--- src/rtl/sync_account_requester_pkg.sv ---
// Shared types for the barrier synchronization requester: barrier/count types,
// account and release message formats, and the per-thread requester state.
`ifndef TILE_COUNT
`define TILE_COUNT 16
`endif

package sync_account_requester_pkg;

  localparam int unsigned TILE_COUNT = `TILE_COUNT;
  localparam int unsigned TILE_ID_W  = (TILE_COUNT > 1) ? $clog2(TILE_COUNT) : 1;
  localparam int unsigned BARRIER_W  = 8;
  localparam int unsigned CNT_W      = 8;

  typedef logic [BARRIER_W-1:0] barrier_t;
  typedef logic [CNT_W-1:0]     cnt_barrier_t;
  typedef logic [TILE_ID_W-1:0] tile_id_t;

  typedef struct packed {
    barrier_t     id_barrier;
    cnt_barrier_t cnt_setup;
    tile_id_t     tile_id_source;
  } sync_account_message_t;

  typedef struct packed {
    barrier_t id_barrier;
  } sync_release_message_t;

  typedef enum logic [1:0] {
    IDLE,
    PENDING,
    WAIT_RELEASE
  } sar_state_t;

  // Barriers are homed by their low ID bits.
  function automatic tile_id_t home_tile(input barrier_t id);
    return id[TILE_ID_W-1:0];
  endfunction

endpackage

--- src/rtl/sync_account_requester_rr_arbiter.sv ---
// Round-robin arbiter: one-hot grant over N requests; the priority pointer
// moves to grant+1 whenever update_i is asserted.
module rr_arbiter #(
  parameter int unsigned N = 8
) (
  input  logic         clk,
  input  logic         reset,
  input  logic [N-1:0] req_i,
  input  logic         update_i,
  output logic [N-1:0] grant_o
);

  localparam int unsigned IW = (N > 1) ? $clog2(N) : 1;

  logic [IW-1:0] ptr_q, ptr_d;
  logic [IW-1:0] gnt_idx;
  logic          found;

  // First pass scans from the pointer upward; second pass wraps to index 0.
  always_comb begin
    grant_o = '0;
    gnt_idx = '0;
    found   = 1'b0;
    for (int unsigned j = 0; j < N; j++) begin
      if (!found && (j >= 32'(ptr_q)) && req_i[j]) begin
        grant_o[j] = 1'b1;
        gnt_idx    = IW'(j);
        found      = 1'b1;
      end
    end
    for (int unsigned j = 0; j < N; j++) begin
      if (!found && req_i[j]) begin
        grant_o[j] = 1'b1;
        gnt_idx    = IW'(j);
        found      = 1'b1;
      end
    end
  end

  always_comb begin
    ptr_d = ptr_q;
    if (update_i && found) begin
      ptr_d = (gnt_idx == IW'(N - 1)) ? '0 : gnt_idx + IW'(1);
    end
  end

  always_ff @(posedge clk or posedge reset) begin
    if (reset) ptr_q <= '0;
    else       ptr_q <= ptr_d;
  end

endmodule

--- src/rtl/sync_account_requester.sv ---
// Tile-side barrier requester: stalls requesting threads, sends one account
// message per request, un-stalls threads on release. Logging: SYNC_ACCOUNT_REQUESTER_DISPLAY_EN.
module sync_account_requester
  import sync_account_requester_pkg::*;
#(
  parameter int unsigned TILE_ID     = 0,
  parameter int unsigned THREAD_NUMB = 8
) (
  input  logic                         clk,
  input  logic                         reset,
  input  logic                         core_bar_valid,
  input  logic [$clog2(THREAD_NUMB)-1:0] core_bar_thread_id,
  input  barrier_t                     core_bar_id,
  input  cnt_barrier_t                 core_bar_cnt,
  output logic [THREAD_NUMB-1:0]       sar_thread_stop,
  output sync_account_message_t        sar_account_mess,
  output logic [TILE_ID_W-1:0]         sar_account_dest,
  output logic                         sar_account_valid,
  input  logic                         ni_account_almost_full,
  input  sync_release_message_t        ni_release_mess,
  input  logic                         ni_release_valid,
  output logic                         sar_release_consumed
);

  localparam int unsigned TID_W = $clog2(THREAD_NUMB);

  sar_state_t   state_q [THREAD_NUMB];
  sar_state_t   state_d [THREAD_NUMB];
  barrier_t     id_q    [THREAD_NUMB];
  barrier_t     id_d    [THREAD_NUMB];
  cnt_barrier_t cnt_q   [THREAD_NUMB];
  cnt_barrier_t cnt_d   [THREAD_NUMB];

  logic [THREAD_NUMB-1:0] pending;
  logic [THREAD_NUMB-1:0] arb_req;
  logic [THREAD_NUMB-1:0] grant;

  sync_account_message_t mess_d, mess_q;
  tile_id_t              dest_q;
  logic                  valid_q;

  always_comb begin
    for (int unsigned i = 0; i < THREAD_NUMB; i++) begin
      pending[i]         = (state_q[i] == PENDING);
      sar_thread_stop[i] = (state_q[i] != IDLE);
    end
  end

  assign arb_req = pending & {THREAD_NUMB{!ni_account_almost_full}};

  rr_arbiter #(
    .N (THREAD_NUMB)
  ) u_rr_arbiter (
    .clk      (clk),
    .reset    (reset),
    .req_i    (arb_req),
    .update_i (|grant),
    .grant_o  (grant)
  );

  // A thread only accepts a request from IDLE, so a release landing on the
  // same thread in the same cycle always takes precedence.
  always_comb begin
    state_d = state_q;
    id_d    = id_q;
    cnt_d   = cnt_q;
    for (int unsigned i = 0; i < THREAD_NUMB; i++) begin
      case (state_q[i])
        IDLE: begin
          if (core_bar_valid && (core_bar_thread_id == TID_W'(i))) begin
            state_d[i] = PENDING;
            id_d[i]    = core_bar_id;
            cnt_d[i]   = core_bar_cnt;
          end
        end
        PENDING: begin
          if (grant[i]) state_d[i] = WAIT_RELEASE;
        end
        WAIT_RELEASE: begin
          if (ni_release_valid && (ni_release_mess.id_barrier == id_q[i]))
            state_d[i] = IDLE;
        end
        default: state_d[i] = IDLE;
      endcase
    end
  end

  always_comb begin
    mess_d = '0;
    for (int unsigned i = 0; i < THREAD_NUMB; i++) begin
      if (grant[i]) begin
        mess_d.id_barrier     = id_q[i];
        mess_d.cnt_setup      = cnt_q[i];
        mess_d.tile_id_source = tile_id_t'(TILE_ID);
      end
    end
  end

  always_ff @(posedge clk or posedge reset) begin
    if (reset) begin
      state_q <= '{default: IDLE};
      id_q    <= '{default: '0};
      cnt_q   <= '{default: '0};
      mess_q  <= '0;
      dest_q  <= '0;
      valid_q <= 1'b0;
    end else begin
      state_q <= state_d;
      id_q    <= id_d;
      cnt_q   <= cnt_d;
      valid_q <= |grant;
      if (|grant) begin
        mess_q <= mess_d;
        dest_q <= home_tile(mess_d.id_barrier);
      end
    end
  end

  assign sar_account_mess     = mess_q;
  assign sar_account_dest     = dest_q;
  assign sar_account_valid    = valid_q;
  assign sar_release_consumed = ni_release_valid;

`ifdef SYNC_ACCOUNT_REQUESTER_DISPLAY_EN
  logic [THREAD_NUMB-1:0] released_mask;

  always_comb begin
    released_mask = '0;
    for (int unsigned i = 0; i < THREAD_NUMB; i++) begin
      released_mask[i] = ni_release_valid && (state_q[i] == WAIT_RELEASE) &&
                         (id_q[i] == ni_release_mess.id_barrier);
    end
  end

  always @(posedge clk) begin
    if (!reset) begin
      if (core_bar_valid && (state_q[core_bar_thread_id] == IDLE)) begin
        $display("[SAR %0d] request thread %0d id %0d cnt %0d",
                 TILE_ID, core_bar_thread_id, core_bar_id, core_bar_cnt);
      end
      if (valid_q) begin
        $display("[SAR %0d] account id %0d tile %0d cnt %0d",
                 TILE_ID, mess_q.id_barrier, mess_q.tile_id_source, mess_q.cnt_setup);
      end
      if (ni_release_valid) begin
        $display("[SAR %0d] release id %0d threads %b",
                 TILE_ID, ni_release_mess.id_barrier, released_mask);
      end
    end
  end
`else
`endif

endmodule

--- config.mk ---
export PLATFORM = asap7
export DESIGN_NAME = sync_account_requester
export DESIGN_NICKNAME = d
export VERILOG_FILES = /design/src/rtl/sync_account_requester_pkg.sv /design/src/rtl/sync_account_requester_rr_arbiter.sv /design/src/rtl/sync_account_requester.sv
export SDC_FILE = /design/constraint.sdc
export NUM_CORES = 1
export LEC_CHECK = 0
export BUFFER_PORTS_ARGS = -buffer_cell BUFx2_ASAP7_75t_R
export CAP_MARGIN = 20
export CORE_MARGIN = 1.5
export CORE_UTILIZATION = 60
export CORNER = TC
export CTS_CLUSTER_SIZE = 16
export DETAILED_ROUTE_END_ITERATION = 8
export PLACE_DENSITY = 0.87
export SLEW_MARGIN = 25
export SYNTH_ARGS = -nofsm -noshare
export SYNTH_HDL_FRONTEND = slang
export SYNTH_SLANG_ARGS = --single-unit
--- constraint.sdc ---
# times in ps, capacitances in fF
create_clock -name clk -period 880 [get_ports clk]
set_clock_uncertainty 5 [all_clocks]
set_input_delay 132 -clock clk [delete_from_list [all_inputs] [get_ports clk]]
set_output_delay 132 -clock clk [all_outputs]
set_load 1 [all_outputs]
==> impl_metrics.toml, run 1 <==
[run_status]
outcome = "complete, no violations"

[power_and_ir_drop]
ir_drop_v = 0.00274
p_leak_uw = 0.107
power_density_nw_per_um2 = 8110

[synth]
ys.flop_type = "DFFASRHQNx1"
synth_top_area_cell = "DFFASRHQNx1"
synth-seq-cells = 164
async_flop_share_pct = 100
ys_seq_area_share_pct = 43.8
synth_area_leaders = "DFFASRHQNx1, OA21x2, NAND2x1, OR3x1, XNOR2x2"
synth_cell_type_count = 42
ys_warn_count = 1
synth_top_area_share_pct = 43.8
synth_cells = 954
avgSynthCellArea_um2 = 0.149
synth_area_um2 = 142

[setup_path]
arrival_ps = 636
rrSetupSlack_ps = 300
end_kind = "register"
crit_path_frequent_cell = "AOI22x1"
path_class = "reg -> reg"
crit_chain = "INVx1 -> OR3x1 -> AND4x1 -> AND4x2 -> AOI22x1 -> OA221x2 -> AOI22x1"
critPathRequiredTime_ps = 936
cp-start-kind = "register"
cpLargestDelayFamily = "simple AND/OR/NAND/NOR gates"
timing.critical_path.buf_inv = 1
critical-path-max-stage-delay_ps = 101
path_max_fanout = 19
slowest_stage = "OR3x1"

[clock_network]
cts_buffers = 17
postCtsHoldBufs = 0
cts_sinks = 164
post-cts-setup-buffers = 0
cts_buffer_depth = 2
cts_tree = "built"
clock-root-buffer = "BUFx4"
h-tree-depth = 4
post_cts_resized = 0
clock_latency_ps = 90
cts.clk_slew.worst_paths_ps = 16

[floorplanning]
pin_count = 66
die-area_um2 = 338
die_w_um = 18.4
row_count = 56
die_h_um = 18.4
initial_core_util_pct = 61.1
core_area_um2 = 232

[finish]
n_antenna_cell = 0
syn2layout_area_growth_pct = 10.1
final_layout_size_suffix_gt1_share_pct = 29.7
nFillCells = 1113
nets = 1158

[grt]
grt_pass1_vias = 8729
grt_use_total_pct = 11.2
grt_max_degree = 120
grt_remaining_overflow = 0
grt_pass1_wl_um = 4860

[timing]
slew_headroom_pct = 34.2
rsz0062_at_grt = "no"
tightest_slew_ps = 211
hold_ws_ps = 53.9
fin_tns_setup_ps = 0
post-route-period-util_pct = 65.9
setup_viol = 0
slew_violations = 0
finalCriticalPeriod_ps = 580
clock.fmax_mhz = 1720
hold_viol_final = 0

[detailed_routing]
antenna_left = 0
via_per_inst = 8.10
first_pass_iters = 4
wl_per_cell_um = 2.54
vias = 10116
route.detailed.drc = 0
drt-initial-drc-count = 268
routed_wl_um = 3170

[place]
place.gp.congestion = 0.600
portBuffers = 61
hpwl_um = 2240

[job]
drv_cap = 0

[min_path]
hp-class = "reg -> reg"
## final timing paths
| kind | startpoint | endpoint | depth (start not counted) |
|---|---|---|---|
| min in group asynchronous | reset | cnt_q[11] | 2 |
| worst max-delay path | state_q[9] | sar_account_mess[9] | 7 |
| worst min-delay path | sar_account_mess[5] | sar_account_mess[5] | 1 |
| worst max register to register | state_q[9] | sar_account_mess[9] | 7 |
| worst min register to register | sar_account_mess[5] | sar_account_mess[5] | 1 |
| max in group asynchronous | reset | id_q[39] | 4 |
## kinds of logic (layout without fill, tap and decap cells)
logic type	count (synthesis)	in the layout	share of synthesized area, %
flip-flops	164	164	43.8
XOR/XNOR	51	51	5.77
AO/OA/AOI/OAI	250	250	20.6
AND/OR/NAND/NOR	352	352	23.3
buffers and inverters	135	152	6.42
other	2	168	0.0617
## flip-flops by register name, summed over array words and instances, names as in the netlist
name	flops
cnt_q	64
u_rr_arbiter.ptr_q	3
sar_account_mess	16
state_q	16
id_q	64
sar_account_valid	1
## cell usage in the layout, fill, tap and decap left out, types with 8 or more instances in the layout
master and instances:
AOI22x1 31, INVx1 49, BUFx2 62, NOR2x1 22
AO21x1 42, AND4x1 15, OAI21x1 8, DFFASRHQNx1 164
TIEHIx1 164, AND3x1 14, AND5x1 18, NAND2x1 147
XOR2x2 22, OR2x2 22, XNOR2x2 29, OA221x2 15
OR5x1 9, OR3x1 66, OR4x1 21, OA21x2 131
BUFx10 17
## synthesized netlist by cell type (all sizes together), types with 3 or more instances
| master | n |
|---|---|
| DFFASRHQN | 164 |
| NAND2 | 147 |
| OA21 | 131 |
| BUF | 83 |
| OR3 | 66 |
| INV | 52 |
| AO21 | 42 |
| AOI22 | 31 |
| XNOR2 | 29 |
| NOR2 | 22 |
| OR2 | 22 |
| OR4 | 22 |
| XOR2 | 22 |
| AND5 | 20 |
| AND4 | 16 |
| OA221 | 15 |
| AND3 | 14 |
| OR5 | 9 |
| OAI21 | 8 |
| AND2 | 7 |
| AO32 | 4 |
| AOI21 | 4 |
| NAND3 | 4 |
| OAI22 | 4 |
| AO221 | 3 |
| AO22 | 3 |
| NOR3 | 3 |
## stage by stage
step / std cells / util [%] / worst slack, ps / total power (µW) / area [µm²]
2_1_floorplan: 1120 / - / 297 / 1010 / 149
3_3_place_gp: 1218 / 65.0 / 249 / 1070 / 151
3_5_place_dp: 1218 / 65.0 / 240 / 1080 / 151
4_1_cts: 1248 / 67.2 / 307 / 1260 / 156
5_1_grt: 1249 / 67.4 / 291 / 1300 / 156
6_report: 1249 / 67.4 / 300 / 1270 / 156
## layout make-up
class | count | area [µm²] | area share, %
sequential | 164 | 62.2 | 39.8
multi-input combinational | 653 | 70.4 | 45.1
timing repair buffer | 70 | 5.64 | 3.61
inverter | 52 | 2.38 | 1.52
clock buffer | 20 | 3.82 | 2.45
tap | 112 | 3.27 | 2.09
tie | 168 | 7.35 | 4.71
clock inverter | 10 | 1.12 | 0.719
## layer usage
layer / part of all wire [%] / vias to the layer above / wire length, µm / global-route usage [%]
M1: - / 3501 / - / -
M2: 34 / 5581 / 1070 / 28.6
M3: 48 / 957 / 1520 / 21.4
M4: 16 / 77 / 496 / 2.36
M5: 2.4 / 0 / 76 / 2.69
M6: 0 / 0 / 0 / 0
M7: 0 / - / 0 / 0
## report_power, final
group | internal (µW) | switching (µW) | total (µW)
clock network | 94.9 | 88.4 | 183
logic | 308 | 270 | 578
registers | 382 | 124 | 506
total | 785 | 482 | 1270
(Power assumes the default switching activity.)
==> run 2, diff against run 1 <==
--- a/config.mk
+++ b/config.mk
@@ -8,11 +8,11 @@
 export BUFFER_PORTS_ARGS = -buffer_cell BUFx2_ASAP7_75t_R
 export CAP_MARGIN = 20
 export CORE_MARGIN = 1.5
-export CORE_UTILIZATION = 60
+export CORE_UTILIZATION = 56
 export CORNER = TC
 export CTS_CLUSTER_SIZE = 16
 export DETAILED_ROUTE_END_ITERATION = 8
-export PLACE_DENSITY = 0.87
+export PLACE_DENSITY = 0.85
 export SLEW_MARGIN = 25
 export SYNTH_ARGS = -nofsm -noshare
 export SYNTH_HDL_FRONTEND = slang
==> constraint.sdc (replaced) <==
# times in ps, capacitances in fF
create_clock -name clk -period 460 [get_ports clk]
set_clock_uncertainty 5 [all_clocks]
set_input_delay 69 -clock clk [delete_from_list [all_inputs] [get_ports clk]]
set_output_delay 69 -clock clk [all_outputs]
set_load 1 [all_outputs]
==> impl_metrics.toml, run 2 (synthesis gave the netlist of run 1 again) <==
[finish]
syn2layout_area_growth_pct = 11.8
mostFrequentLayoutCells = "DFFASRHQNx1, TIEHIx1, NAND2x1"
final_layout_size_suffix_gt1_share_pct = 30.9
nFillCells = 1226
n_antenna_cell = 0
stdcell_count = 1272
reg_top3 = "cnt_q (64), id_q (64)"
final_core_util_pct = 63.8
nets = 1176

[job]
drv_cap = 0

[grt]
grt.busiest_layer = "M2"
grt_max_degree = 123
use_m3_pct = 20.3
grt_pass1_vias = 8853
grtUsagem2_pct = 26.6
grt_remaining_overflow = 0
grt_pass1_wl_um = 4920
grt_use_total_pct = 10.6
m4_usage_pct = 2.34

[timing]
tightest_slew_ps = 204
rsz0062_at_grt = "no"
clock.fmax_mhz = 2300
slew_violations = 0
hold_ws_ps = 10.8
fin_tns_setup_ps = 0
finalCriticalPeriod_ps = 435
setup_viol = 0
hold_viol_final = 0
post-route-period-util_pct = 94.5
slew_headroom_pct = 36.4
layout_setup_ws_ps = 25.1

[detailed_routing]
routed_wl_um = 3180
m2_length_um = 1110
vias = 10147
drt-initial-drc-count = 318
via_per_inst = 7.98
antenna_left = 0
wl_m4_um = 464
wl_m3_um = 1520
first_pass_iters = 4
route.detailed.drc = 0
wl_per_cell_um = 2.50

[floorplanning]
core_area_um2 = 249
row_count = 58
die_w_um = 18.9
die_h_um = 18.9
initial_core_util_pct = 57.0
die-area_um2 = 358
pin_count = 66

[setup_path]
crit_chain = "BUFx3 -> OR3x1 -> AND4x1 -> OR5x1 -> OR3x1 -> AO21x1 -> OA221x2 -> AOI22x1"
slowest_stage = "DFFASRHQNx1"
path_max_fanout = 16
timing.critical_path.buf_inv = 1
cpLargestDelayFamily = "simple AND/OR/NAND/NOR gates"
end_kind = "register"
critPathRequiredTime_ps = 518
arrival_ps = 493
cp-start-kind = "register"
critical-path-max-stage-delay_ps = 87
path_class = "reg -> reg"
crit_path_frequent_cell = "OR3x1"

[power_and_ir_drop]
p_leak_uw = 0.110
power_density_nw_per_um2 = 15600
ir_drop_v = 0.00470

[clock_network]
cts_buffers = 17
cts.clk_slew.worst_paths_ps = 18
cts_buffer_depth = 2
cts_tree = "built"
post_cts_resized = 0
cts_sinks = 164
clock-root-buffer = "BUFx4"
clock_latency_ps = 87
h-tree-depth = 4

[run_status]
outcome = "complete, no violations"

[place]
hpwl_um = 2270
place.gp.congestion = 0.593
dp_slack_ps = 20.9
portBuffers = 61
dp_cells = 1240

[min_path]
hp-class = "in -> async"
[run 2: metal layers]
metal  vias to the layer above  part of all wire [%]
M1                        3538                     -
M2                        5601                    35
M3                         917                    48
M4                          85                    15
M5                           4                   2.6
M6                           2                     0
M7                           -                 0.094
[run 2: final cells by class]
type	count	area, µm²	area share (%)
repair buffers	88	7.03	4.43
tie cells	168	7.35	4.64
well taps	116	3.38	2.13
flip-flops and latches	164	62.2	39.2
inverters	52	2.38	1.50
clock buffers	19	3.78	2.38
clock inverters	12	2.00	1.26
multi-input cells	653	70.4	44.4
[run 2: what timing repair did]
item	CTS	global route
setup buffers	0	0
endpoints found under the hold margin	7	0
hold buffers	1	0
[run 2: worst reg2reg max path, delay by kind of cell (launching register included)]
kind                   cells  stage delay (ps)
flip-flops                 1               87
AO/OA/AOI/OAI              3               92
buffers and inverters      1               40
AND/OR/NAND/NOR            4              188
[run 2: path summary, 6_finish.rpt]
check	start	end	slack (ps)	depth (start not counted)
min reg2reg	sar_account_mess[5]	sar_account_mess[5]	53	1
max in group asynchronous	reset	id_q[39]	290	4
max reg2reg	u_rr_arbiter.ptr_q[2]	sar_account_mess[10]	25	8
min in group clk	core_bar_cnt[2]	cnt_q[2]	12	2
min	reset	cnt_q[12]	11	3
max	u_rr_arbiter.ptr_q[2]	sar_account_mess[10]	25	8
[run 2: through the flow]
step / power [µW] / area (µm²)
after floorplan: 1930 / 149
after global placement: 2070 / 153
after detailed placement: 2090 / 153
after CTS: 2460 / 159
after global routing: 2530 / 159
final: 2470 / 159
[run 2: power by group]
group / total (µW) / leakage (µW) / switching (µW) / internal [µW]
clock network: 373 / 0.00741 / 185 / 188
registers: 952 / 0.0308 / 222 / 730
logic: 1140 / 0.0718 / 535 / 607
total: 2470 / 0.110 / 942 / 1530
==> run 3, diff against run 2 <==
--- a/config.mk
+++ b/config.mk
@@ -13,6 +13,7 @@
 export CTS_CLUSTER_SIZE = 16
 export DETAILED_ROUTE_END_ITERATION = 8
 export PLACE_DENSITY = 0.85
+export SETUP_SLACK_MARGIN = 40.0
 export SLEW_MARGIN = 25
 export SYNTH_ARGS = -nofsm -noshare
 export SYNTH_HDL_FRONTEND = slang
==> impl_metrics.toml, run 3 (synthesis gave the netlist of run 1 again) <==
[floorplanning]
initial_core_util_pct = 57.0
row_count = 58
pin_count = 66
die_h_um = 18.9
core_area_um2 = 249
die_w_um = 18.9
die-area_um2 = 358

[finish]
syn2layout_area_growth_pct = 12.1
nFillCells = 1220
nets = 1179
mostFrequentLayoutCells = "DFFASRHQNx1, TIEHIx1, NAND2x1"
reg_top3 = "cnt_q (64), id_q (64)"
final_layout_size_suffix_gt1_share_pct = 31.1
final_core_util_pct = 63.9
stdcell_area_um2 = 159
n_antenna_cell = 0

[timing]
slew_violations = 0
fin_tns_setup_ps = 0
tightest_slew_ps = 211
setup_viol = 0
post-route-period-util_pct = 90.3
finalCriticalPeriod_ps = 415
hold_viol_final = 0
rsz0062_at_grt = "no"
slew_headroom_pct = 33.9
clock.fmax_mhz = 2410

[setup_path]
end_kind = "register"
critPathRequiredTime_ps = 518
slowest_stage = "DFFASRHQNx1"
critical-path-max-stage-delay_ps = 87
cp-start-kind = "register"
cpLargestDelayFamily = "simple AND/OR/NAND/NOR gates"
arrival_ps = 473
crit_chain = "INVx1 -> OR5x1 -> AND4x1 -> AND4x2 -> AOI22x1 -> BUFx3 -> OA221x2 -> AOI22x1"
path_class = "reg -> reg"
crit_path_frequent_cell = "AOI22x1"
path_max_fanout = 16
timing.critical_path.buf_inv = 2

[place]
hpwl_um = 2270
dpl-instance-area_um2 = 153
portBuffers = 61
place.gp.congestion = 0.593

[power_and_ir_drop]
p_total_uw = 2480
power_density_nw_per_um2 = 15600
ir_drop_v = 0.00477
p_leak_uw = 0.111

[grt]
grt_pass1_vias = 8853
grt_use_total_pct = 10.6
grt_max_degree = 123
grt_pass1_wl_um = 4920
grt_remaining_overflow = 0

[detailed_routing]
wl_m4_um = 467
wl_per_cell_um = 2.51
first_pass_iters = 4
via_per_inst = 8.01
drt-initial-drc-count = 300
antenna_left = 0
vias = 10207
routed_wl_um = 3200
route.detailed.drc = 0
wl_m3_um = 1550
m2_length_um = 1110

[clock_network]
cts_buffers = 17
clock-root-buffer = "BUFx4"
cts_tree = "built"
cts_buffer_depth = 2
h-tree-depth = 4
cts_sinks = 164
cts.clk_slew.worst_paths_ps = 18
clock_latency_ps = 88

[run_status]
outcome = "complete, no violations"

[job]
drv_cap = 0

[min_path]
hp-class = "in -> async"
run 3: cell count changes in the layout (fill, tap and decap cells not counted):
cell	previous run	this run
BUFx6f	2	4
BUFx3	23	24
OR3x1	66	65
OR3x2	0	1
run 3: cell type report:
cell class              instances  area, µm²  share of cell area (%)
multi-input cells             653       70.5                    44.3
flip-flops and latches        164       62.2                    39.1
repair buffers                 91       7.41                    4.66
tie cells                     168       7.35                    4.62
clock buffers                  19       3.78                    2.38
well taps                     116       3.38                    2.13
inverters                      52       2.38                    1.50
clock inverters                12       2.00                    1.26
run 3: path summary, 6_finish.rpt:
path	slack, ps	start	end	cells after the start
max in group asynchronous	292	reset	id_q[55]	4
hold reg to reg	53	sar_account_mess[5]	sar_account_mess[5]	1
min in group clk	12	core_bar_cnt[2]	cnt_q[2]	2
hold / removal	11	reset	cnt_q[12]	3
setup / recovery	45	u_rr_arbiter.ptr_q[2]	sar_account_mess[6]	8
setup reg to reg	45	u_rr_arbiter.ptr_q[2]	sar_account_mess[6]	8
run 3: repair_timing:
item | 4_1_cts | 5_1_grt
gates resized for setup | 1 | 0
endpoints found under the hold margin | 7 | 0
setup endpoints to repair | 16 | 10
setup buffers | 0 | 3
pin swaps | 0 | 1
hold buffers | 1 | 0
run 3: routing by layer:
metal,GRT usage [%],vias to the layer above
M7,0,-
M6,0,0
M5,2.64,2
M4,2.34,78
M3,20.3,940
M2,26.6,5643
M1,-,3544
run 3: worst reg2reg max path, delay by kind of cell, from the launching register on:
kind                   cells  stage delay, ps
buffers and inverters      2              83
AND/OR/NAND/NOR            3             130
AO/OA/AOI/OAI              3              88
flip-flops                 1              87
run 3: stage by stage:
| step | hold slack [ps] | setup slack (ps) | cells |
|---|---|---|---|
| 2_1_floorplan | 50.2 | 72.8 | 1120 |
| 3_3_place_gp | 52.7 | 25.7 | 1240 |
| 3_5_place_dp | 52.8 | 20.9 | 1240 |
| 4_1_cts | 12.1 | 51.2 | 1272 |
| 5_1_grt | 9.38 | 41.0 | 1275 |
| 6_report | 10.7 | 44.8 | 1275 |
run 3: where the power goes:
group / internal, µW / total [µW] / switching [µW]
Sequential: 731 / 948 / 217
Clock: 188 / 373 / 185
Combinational: 612 / 1160 / 543
Total: 1530 / 2480 / 945
